[config.mk]
export PLATFORM = asap7
export DESIGN_NAME = loom_scan_ctrl
export DESIGN_NICKNAME = d
export VERILOG_FILES = /design/src/rtl/loom_scan_pkg.sv /design/src/rtl/loom_scan_ctrl.sv
export SDC_FILE = /design/constraint.sdc
export NUM_CORES = 1
export LEC_CHECK = 0
export BUFFER_PORTS_ARGS = -buffer_cell BUFx2_ASAP7_75t_R
export CELL_PAD_IN_SITES_DETAIL_PLACEMENT = 1
export CELL_PAD_IN_SITES_GLOBAL_PLACEMENT = 1
export CORE_ASPECT_RATIO = 2
export CORE_UTILIZATION = 30
export CORNER = BC
export CTS_BUF_LIST = BUFx2_ASAP7_75t_R
export DETAILED_ROUTE_END_ITERATION = 10
export PLACE_DENSITY_LB_ADDON = 0.1
export REMOVE_ABC_BUFFERS = 1
export SYNTH_ARGS = -nofsm -noshare
export SYNTH_HDL_FRONTEND = slang
export SYNTH_SLANG_ARGS = --single-unit
[constraint.sdc]
# times in ps, capacitances in fF
create_clock -name clk_i -period 230 [get_ports clk_i]
set_clock_uncertainty 10 [all_clocks]
set_input_delay 46 -clock clk_i [delete_from_list [all_inputs] [get_ports clk_i]]
set_output_delay 46 -clock clk_i [all_outputs]
set_load 2 [all_outputs]
[src/rtl/loom_scan_pkg.sv]
// ----------------------------------------------------------------------------
// loom_scan_pkg
//   Shared types and default sizing for the loom scan chain controller.
//   - scan_op_e    : operation selected with the start strobe (dump/restore)
//   - scan_state_e : controller state encoding
//   - DEF_CHAIN_LEN / DEF_WORD_W : default chain length and stream word width
// ----------------------------------------------------------------------------
package loom_scan_pkg;

    localparam int DEF_CHAIN_LEN = 24;
    localparam int DEF_WORD_W    = 32;

    typedef enum logic {
        SCAN_OP_DUMP    = 1'b0,
        SCAN_OP_RESTORE = 1'b1
    } scan_op_e;

    typedef enum logic [2:0] {
        ST_IDLE,
        ST_FETCH,
        ST_SHIFT,
        ST_EMIT,
        ST_DONE
    } scan_state_e;

    // Number of stream words needed to carry a whole chain.
    function automatic int scan_num_words(input int chain_len, input int word_w);
        return (chain_len + word_w - 1) / word_w;
    endfunction

endpackage

[src/rtl/loom_scan_ctrl.sv]
// ----------------------------------------------------------------------------
// loom_scan_ctrl
//   Host-side scan chain controller. DUMP streams the chain out as words while
//   looping every shifted-out bit back into the chain head, so the chain is
//   left unchanged. RESTORE takes words from the host and shifts them in.
//   Word k bit j corresponds to the chain bit shifted at position k*WORD_W+j
//   (the first bit out of the tail is word 0 bit 0) for both operations.
//
// Ports:
//   clk_i, rst_i          clock, synchronous active-high reset
//   start_i, op_i         command strobe and operation (0 dump, 1 restore),
//                         accepted only in IDLE
//   busy_o, done_o        operation in progress / one-cycle completion pulse
//   scan_en_o             chain shift enable
//   scan_in_o             bit driven into the chain head
//   scan_out_i            bit at the chain tail
//   out_valid_o/out_data_o/out_ready_i   dump word stream
//   in_valid_i/in_data_i/in_ready_o      restore word stream
// ----------------------------------------------------------------------------
module loom_scan_ctrl
    import loom_scan_pkg::*;
#(
    parameter int CHAIN_LEN = DEF_CHAIN_LEN,
    parameter int WORD_W    = DEF_WORD_W
) (
    input  logic              clk_i,
    input  logic              rst_i,
    input  logic              start_i,
    input  logic              op_i,
    output logic              busy_o,
    output logic              done_o,
    output logic              scan_en_o,
    output logic              scan_in_o,
    input  logic              scan_out_i,
    output logic              out_valid_o,
    output logic [WORD_W-1:0] out_data_o,
    input  logic              out_ready_i,
    input  logic              in_valid_i,
    input  logic [WORD_W-1:0] in_data_i,
    output logic              in_ready_o
);

    localparam int BIT_CW = $clog2(CHAIN_LEN + 1);
    localparam int IDX_W  = $clog2(WORD_W + 1);

    localparam logic [BIT_CW-1:0] LAST_BIT   = BIT_CW'(CHAIN_LEN - 1);
    localparam logic [BIT_CW-1:0] CHAIN_BITS = BIT_CW'(CHAIN_LEN);
    localparam logic [IDX_W-1:0]  LAST_IDX   = IDX_W'(WORD_W - 1);

    scan_state_e       state;
    scan_op_e          op;
    logic [BIT_CW-1:0] bit_cnt;
    logic [IDX_W-1:0]  idx;
    logic [WORD_W-1:0] shift_reg;

    logic word_end;
    logic chain_end;

    assign word_end  = (idx == LAST_IDX);
    assign chain_end = (bit_cnt == LAST_BIT);

    // The single shift register doubles as the dump word being assembled.
    assign out_data_o = shift_reg;

    // Dump loops the tail straight back to the head in the same cycle, so the
    // head bit cannot be registered; it is gated to 0 outside SHIFT.
    assign scan_in_o = (state != ST_SHIFT)      ? 1'b0 :
                       (op == SCAN_OP_DUMP)     ? scan_out_i :
                                                  shift_reg[0];

    // Outputs are registered: each transition loads the output values that
    // belong to the state being entered.
    always_ff @(posedge clk_i) begin
        if (rst_i) begin
            state       <= ST_IDLE;
            op          <= SCAN_OP_DUMP;
            bit_cnt     <= '0;
            idx         <= '0;
            shift_reg   <= '0;
            busy_o      <= 1'b0;
            done_o      <= 1'b0;
            scan_en_o   <= 1'b0;
            out_valid_o <= 1'b0;
            in_ready_o  <= 1'b0;
        end else begin
            done_o <= 1'b0;
            case (state)
                ST_IDLE: begin
                    if (start_i) begin
                        op        <= scan_op_e'(op_i);
                        bit_cnt   <= '0;
                        idx       <= '0;
                        shift_reg <= '0;
                        busy_o    <= 1'b1;
                        if (op_i == SCAN_OP_RESTORE) begin
                            state      <= ST_FETCH;
                            in_ready_o <= 1'b1;
                        end else begin
                            state     <= ST_SHIFT;
                            scan_en_o <= 1'b1;
                        end
                    end
                end

                ST_FETCH: begin
                    if (in_valid_i) begin
                        shift_reg  <= in_data_i;
                        idx        <= '0;
                        in_ready_o <= 1'b0;
                        scan_en_o  <= 1'b1;
                        state      <= ST_SHIFT;
                    end
                end

                ST_SHIFT: begin
                    bit_cnt <= bit_cnt + 1'b1;
                    idx     <= idx + 1'b1;
                    if (op == SCAN_OP_DUMP) begin
                        // Word starts cleared, so OR-ing the tail bit in at
                        // idx leaves unused upper bits of a partial word at 0.
                        shift_reg <= shift_reg | (WORD_W'(scan_out_i) << idx);
                    end else begin
                        shift_reg <= shift_reg >> 1;
                    end
                    if (word_end || chain_end) begin
                        scan_en_o <= 1'b0;
                        if (op == SCAN_OP_DUMP) begin
                            state       <= ST_EMIT;
                            out_valid_o <= 1'b1;
                        end else if (chain_end) begin
                            state  <= ST_DONE;
                            done_o <= 1'b1;
                        end else begin
                            state      <= ST_FETCH;
                            in_ready_o <= 1'b1;
                        end
                    end
                end

                ST_EMIT: begin
                    if (out_ready_i) begin
                        out_valid_o <= 1'b0;
                        shift_reg   <= '0;
                        idx         <= '0;
                        if (bit_cnt != CHAIN_BITS) begin
                            state     <= ST_SHIFT;
                            scan_en_o <= 1'b1;
                        end else begin
                            state  <= ST_DONE;
                            done_o <= 1'b1;
                        end
                    end
                end

                ST_DONE: begin
                    state  <= ST_IDLE;
                    busy_o <= 1'b0;
                end

                default: begin
                    state       <= ST_IDLE;
                    busy_o      <= 1'b0;
                    scan_en_o   <= 1'b0;
                    out_valid_o <= 1'b0;
                    in_ready_o  <= 1'b0;
                end
            endcase
        end
    end

endmodule

==> results.md, run 1 <==
- I/O pin cnt: 77
- Crit path DAT: 170 ps
- M3 wire length: 831 microns
- Post-route cell area: 60.3 sq um
- Status: finished clean
- Final Slew Violations: 0
- FF+latch count, synth: 52
- Synthesized cell area: 50.7 sq um
- RSZ-0062 raised after global routing: yes
- Hold Crit Start: rst_i
- Gr usage total: 7.59%
- M4 wire len: 60 microns
- R2R setup slack: 7 ps
- Adder-Cell Fraction of Synth Area: 0%
- Worst R2R Start: state[1]
- Final Util: 36.5%
- Crit path kind: flip-flop to output pin
- Hold depth: 2
- Sequential element share of the synthesized area: 29.9%
- Final Cycle Share: 98.3%
- Largest family of logic cells by synthesized area: compound AO/OA/AOI/OAI gates
- Layout Cells excl Fill: 617
- Post-synthesis simple-gate area fraction: 17.9%
- P&R area growth vs syn: 18.9%
- Min-Delay Path Class: primary input to flip-flop
- VDD IR max: 5.65 mV
- Vias in the first global route: 4088
- Largest net degree at the start of global routing: 33
- Reg-to-reg endpoint: out_data_o[1]
- Grt total ovfl: 0
- First-pass GRT wire length: 2150 microns
- Root buf cell: BUFx2
- Hold_buf cts: 0
- CP max FO: 4
- Max-cap violation count: 0
- # port buffers: 76
- Xor/xnor share of the synthesized area: 0%
- Total Nets Final: 521
- DRT M2 WL: 473 microns
- PwrDens: 23700 nW/um^2
- Routed vias/inst: 6.48
- CTS Sinks: 52
- Worst hold slack: 10.4 ps
- Minimum clock period: 226 ps
- Detailed-route via count: 4000
- Post-Place Cells: 601
- Final ANT Viol Nets: 0
- Hold Path End: idx[5]
- Final setup fails: 0
- FF-to-FF path depth: 7
- Full die area: 228 sq um
- Slew Limit Headroom: 75.2%
- Num rows: 67
- Die Ht: 20.4 microns
- Post-synthesis cell count: 403
- Max frequency: 4.42 GHz
- CTS tree: built
- Wire length per cell: 2.29 microns
- Initial Util: 30.7%
- Fillers: 1035
- Routed WL: 1410 microns
- Syn avg cell area: 0.126 sq um
- Yosys cell types: 39
- Tot Pwr: 1.43 mW
- Critical path launch point type: flip-flop
- Antenna Cells: 0
- Worst Path Required: 174 ps
- # DRC: 0
- Final Hold Vio Count: 0
- Share of layout cells above drive strength 1: 42.0%
- Complex-gate fraction of the synthesized area: 39.2%
- Die X-Extent: 11.2 microns
- Clk Latency, worst-skew pair: 45 ps
- CTS buffer count: 5
- Worst slew pin tran: 79.3 ps
- Yosys warns: 1
- LEAKAGE: 34.9 nW
- Worst setup EP type: output pin
- Gpl congestion: 0.527
- TritonRoute pass-1 iters: 4
- Worst-path clk slew: 37 ps
- Starting DRT DRC Count: 88
- CTS max path bufs: 2
- Core box area: 165 sq um
- DP Area: 58.9 sq um
- Hpwl dp: 1090 microns
- CTS H-Tree Depth: 2
==> final cells by class <==
type / count / area (sq um) / area share [%]
timing repair buffer: 99 / 7.77 / 12.9
multi-input combinational: 236 / 28.9 / 48.0
sequential: 52 / 15.2 / 25.2
clock inverter: 2 / 0.131 / 0.218
tap: 134 / 3.91 / 6.48
inverter: 88 / 3.92 / 6.51
clock buffer: 6 / 0.437 / 0.726
==> metrics by stage <==
stage | worst slack [ps] | setup TNS [ps]
detailed placement | 15.7 | 0
CTS | -0.195 | -0.195
finish | 3.91 | 0
floorplan | -36.9 | -1113
global placement | 17.4 | 0
global route | -2.99 | -2.99
==> cells in the mapped netlist (all sizes together) <==
library cell	number	area share (%)
INV	88	7.7
DFFHQN	52	30
OA21	29	5.8
AOI211	28	9.7
BUF	27	5.3
OR3	27	4.9
OA222	25	8.6
AO21	21	3.7
NAND2	17	3.2
NOR2	12	2.1
AOI21	11	2.5
AND2	8	1.4
OR2	8	1.4
AOI221	6	2.4
OA22	6	1.7
AND3	5	1.1
AND4	5	1.0
OA211	5	1.2
OR4	5	1.0
OAI21	3	0.69
AND5	2	0.46
AO211	2	0.92
NAND3	2	0.63
NOR3	2	0.63
OAI22	2	0.58
AO22	1	0.26
AO31	1	0.46
AO32	1	0.23
OA31	1	0.43
OR5	1	0.23
==> logic make-up after synthesis <==
family	Yosys count
AO/OA/AOI/OAI	142
flip-flops	52
buffers and inverters	115
AND/OR/NAND/NOR	94
==> where the power goes <==
| group | switching (mW) | internal [mW] |
|---|---|---|
| clock | 0.120 | 0.0398 |
| sequential | 0.0512 | 0.428 |
| combinational | 0.433 | 0.354 |
| total | 0.605 | 0.822 |
==> metal layers <==
layer | GRT usage [%] | vias to the layer above | part of all wire [%]
M3 | 19.0 | 147 | 59
M5 | 1.99 | 0 | 3.4
M1 | - | 1593 | -
M6 | 0 | 0 | 0
M7 | 0 | - | 0
M2 | 13.6 | 2213 | 33
M4 | 1.29 | 47 | 4.2
==> placed cells by master, fill, tap and decap left out, types with 8 or more instances in the layout <==
cell type / synthesis / layout
AND2x2: 8 / 8
AO21x1: 20 / 20
AOI211x1: 28 / 28
AOI21x1: 11 / 11
BUFx2: 11 / 81
BUFx3: 6 / 20
DFFHQNx1: 52 / 51
INVx1: 86 / 85
NAND2x1: 15 / 15
NOR2x1: 12 / 12
OA21x2: 29 / 29
OA222x2: 25 / 25
OR2x2: 8 / 8
OR3x1: 24 / 24
==> state kept, by name, indices dropped and copies added (netlist names) <==
register and cells:
bit_cnt 5, busy_o 1, done_o 1, idx 6, in_ready_o 1, op 1
out_data_o 32, out_valid_o 1, scan_en_o 1, state 3
==> worst max-delay path, stage by stage (launching register included) <==
cell,delay (ps)
DFFHQNx1,51
NAND2x2,10
OR3x4,34
OAI22x1,12
BUFx3,17
==> timing repair <==
action	4_1_cts	5_1_grt
resized for setup	2	2
setup buffers	8	0
setup endpoints to repair	1	1
pin swaps	3	2
==> worst max path at each step <==
stage | depth (start not counted) | from | slack (ps) | endpoint
after CTS | 4 | state[2] | -0.2 | scan_in_o
after global routing | 4 | state[2] | -3 | scan_in_o
after global placement | 6 | state[0] | 17 | in_ready_o
final | 4 | state[2] | 4 | scan_in_o
after floorplan | 4 | state[1] | -37 | out_data_o[10]
after detailed placement | 6 | state[0] | 16 | in_ready_o
Power figures use the tool's default switching activity.
==> run 2, diff against run 1 <==
CORE_MARGIN = 1.5   (was default)
RECOVER_POWER = 50   (was default)
==> run 2 against run 1 <==
  * Die area increased by 14%
  * Sequential power decreased by 1%
  * Setup slack got worse by 2.6 ps
  * Largest power group unchanged
  * Global-route usage decreased by 0.79 points
  * Sequential share of layout area decreased by 0.35 points
==> results.md, run 2 (synthesis results as in run 1) <==
- # DRC: 0 (unchanged)
- First-pass GRT wire length: 2250 microns (was 2150 microns)
- Commonest non-fill, non-tap cell in the layout: INVx1 (unchanged)
- Gr usage total: 6.80% (was 7.59%)
- Largest net degree at the start of global routing: 33 (unchanged)
- Worst slack at placement: 23.8 ps (was 15.7 ps)
- Crit path kind: flip-flop to output pin (unchanged)
- Final Slew Violations: 0 (unchanged)
- Min-Delay Path Class: primary input to flip-flop (unchanged)
- Critical path launch point type: flip-flop (unchanged)
- Fillers: 1060 (was 1035)
- Final Cycle Share: 99.4% (was 98.3%)
- LEAKAGE: 35.8 nW (was 34.9 nW)
- Antenna Cells: 0 (unchanged)
- Grt total ovfl: 0 (unchanged)
- Final Hold Vio Count: 0 (unchanged)
- Crit path DAT: 173 ps (was 170 ps)
- # port buffers: 76 (unchanged)
- P&R area growth vs syn: 20.4% (was 18.9%)
- CTS H-Tree Depth: 2 (unchanged)
- Die Ht: 21.4 microns (was 20.4 microns)
- Routed vias/inst: 6.46 (was 6.48)
- M4 wire len: 72 microns (was 60 microns)
- Slew Limit Headroom: 82.2% (was 75.2%)
- Worst Path Required: 174 ps (about the same)
- CP max FO: 4 (unchanged)
- Largest register FFs: 32 (unchanged)
- VDD IR max: 5.93 mV (was 5.65 mV)
- Wire length per cell: 2.40 microns (was 2.29 microns)
- Core box area: 166 sq um (was 165 sq um)
- Vias in the first global route: 4105 (was 4088)
- Share of layout cells above drive strength 1: 42.5% (was 42.0%)
- M3 wire length: 869 microns (was 831 microns)
- CTS max path bufs: 2 (unchanged)
- Clk Latency, worst-skew pair: 44 ps (was 45 ps)
- Max-cap violation count: 0 (unchanged)
- I/O pin cnt: 77 (unchanged)
- RSZ-0062 raised after global routing: yes (unchanged)
- Routed WL: 1490 microns (was 1410 microns)
- Status: finished clean (unchanged)
- Full die area: 261 sq um (was 228 sq um)
- Final ANT Viol Nets: 0 (unchanged)
- Die X-Extent: 12.2 microns (was 11.2 microns)
- CTS Sinks: 52 (unchanged)
- CTS tree: built (unchanged)
- Max frequency: 4.37 GHz (was 4.42 GHz)
- Gpl congestion: 0.545 (was 0.527)
- Hpwl dp: 1140 microns (was 1090 microns)
- Minimum clock period: 229 ps (was 226 ps)
- Worst setup EP type: output pin (unchanged)
- Commonest non-fill, non-tap cells in the layout: INVx1 (85), BUFx2 (82), DFFHQNx1 (52), OA21x2 (29), AOI211x1 (28) (was INVx1 (85), BUFx2 (81), DFFHQNx1 (51), OA21x2 (29), AOI211x1 (28))
- Worst slew pin tran: 57.0 ps (was 79.3 ps)
- Worst hold slack: 4.15 ps (was 10.4 ps)
- DRT M2 WL: 503 microns (was 473 microns)
- Final worst slack: 1.30 ps (was 3.91 ps)
- Initial Util: 30.5% (was 30.7%)
- CTS buffer count: 5 (unchanged)
- Final setup fails: 0 (unchanged)
- Post-route cell area: 61.1 sq um (was 60.3 sq um)
- Num rows: 67 (unchanged)
- DP Area: 59.7 sq um (was 58.9 sq um)
- Root buf cell: BUFx2 (unchanged)
- Worst-path clk slew: 37 ps (about the same)
- Starting DRT DRC Count: 49 (was 88)
- TritonRoute pass-1 iters: 3 (was 4)
- PwrDens: 23900 nW/um^2 (was 23700 nW/um^2)
- Total Nets Final: 527 (was 521)
- Detailed-route via count: 4023 (was 4000)
-- run 2: cell types whose count changed in the layout (fill, tap and decap cells not counted) --
cell,change
DFFHQNx1,+1
BUFx2,+1
BUFx4f,-1
BUFx3,+1
DFFHQNx2,-1
INVx3,-1
AND3x2,+1
BUFx6f,+5
-- run 2: path summary, 6_finish.rpt --
path	cells after the start	slack, ps	to	from
hold reg to reg	1	36	out_data_o[24]	out_data_o[24]
setup / recovery	4	1	scan_in_o	op
hold / removal	2	4	out_data_o[25]	rst_i
setup reg to reg	8	2	out_data_o[29]	state[1]
-- run 2: routing by layer --
layer | part of all wire (%) | track usage, % | vias to the layer above
M1 | - | - | 1607
M2 | 34 | 12.2 | 2217
M3 | 58 | 16.7 | 154
M4 | 4.8 | 1.37 | 45
M5 | 3.3 | 1.97 | 0
M6 | 0 | 0 | 0
M7 | 0 | 0 | -
-- run 2: final cells by class --
type	count	area [sq um]	area share, %
Timing Repair Buffer	104	8.47	13.9
Tap cell	134	3.91	6.40
Inverter	88	3.92	6.42
Clock inverter	1	0.0583	0.0955
Multi-Input combinational cell	237	29.0	47.6
Sequential cell	52	15.2	24.8
Clock buffer	7	0.510	0.836
-- run 2: critical path, cell delays in order (launching register included) --
cell and delay, ps:
DFFHQNx1 52, INVx2 12, OR3x2 32, OAI22x1 13, BUFx3 17
-- run 2: metrics by stage --
stage                     cells  setup TNS (ps)  power (mW)  util (%)
final                       623               0        1.46      36.8
after CTS                   620           -2.54        1.46      36.6
after detailed placement    606               0        1.28      35.9
after global routing        623           -4.54        1.51      36.8
after global placement      606               0        1.28      35.9
after floorplan             376           -1113        1.07         -
-- run 2: where the power goes --
part	switching, mW	leakage [nW]	internal, mW
sequential	0.0471	8.54	0.427
combinational	0.450	26.9	0.379
clock	0.115	0.337	0.0425
total	0.612	35.8	0.848
-- run 2: what timing repair did --
item | in CTS | in global routing
endpoints found under the setup margin | 1 | 19
cloned | 0 | 1
setup buffers | 6 | 2
gates resized for setup | 1 | 1
hold buffers | 0 | 0
pin swaps | 3 | 7
endpoints found under the hold margin | 0 | 0
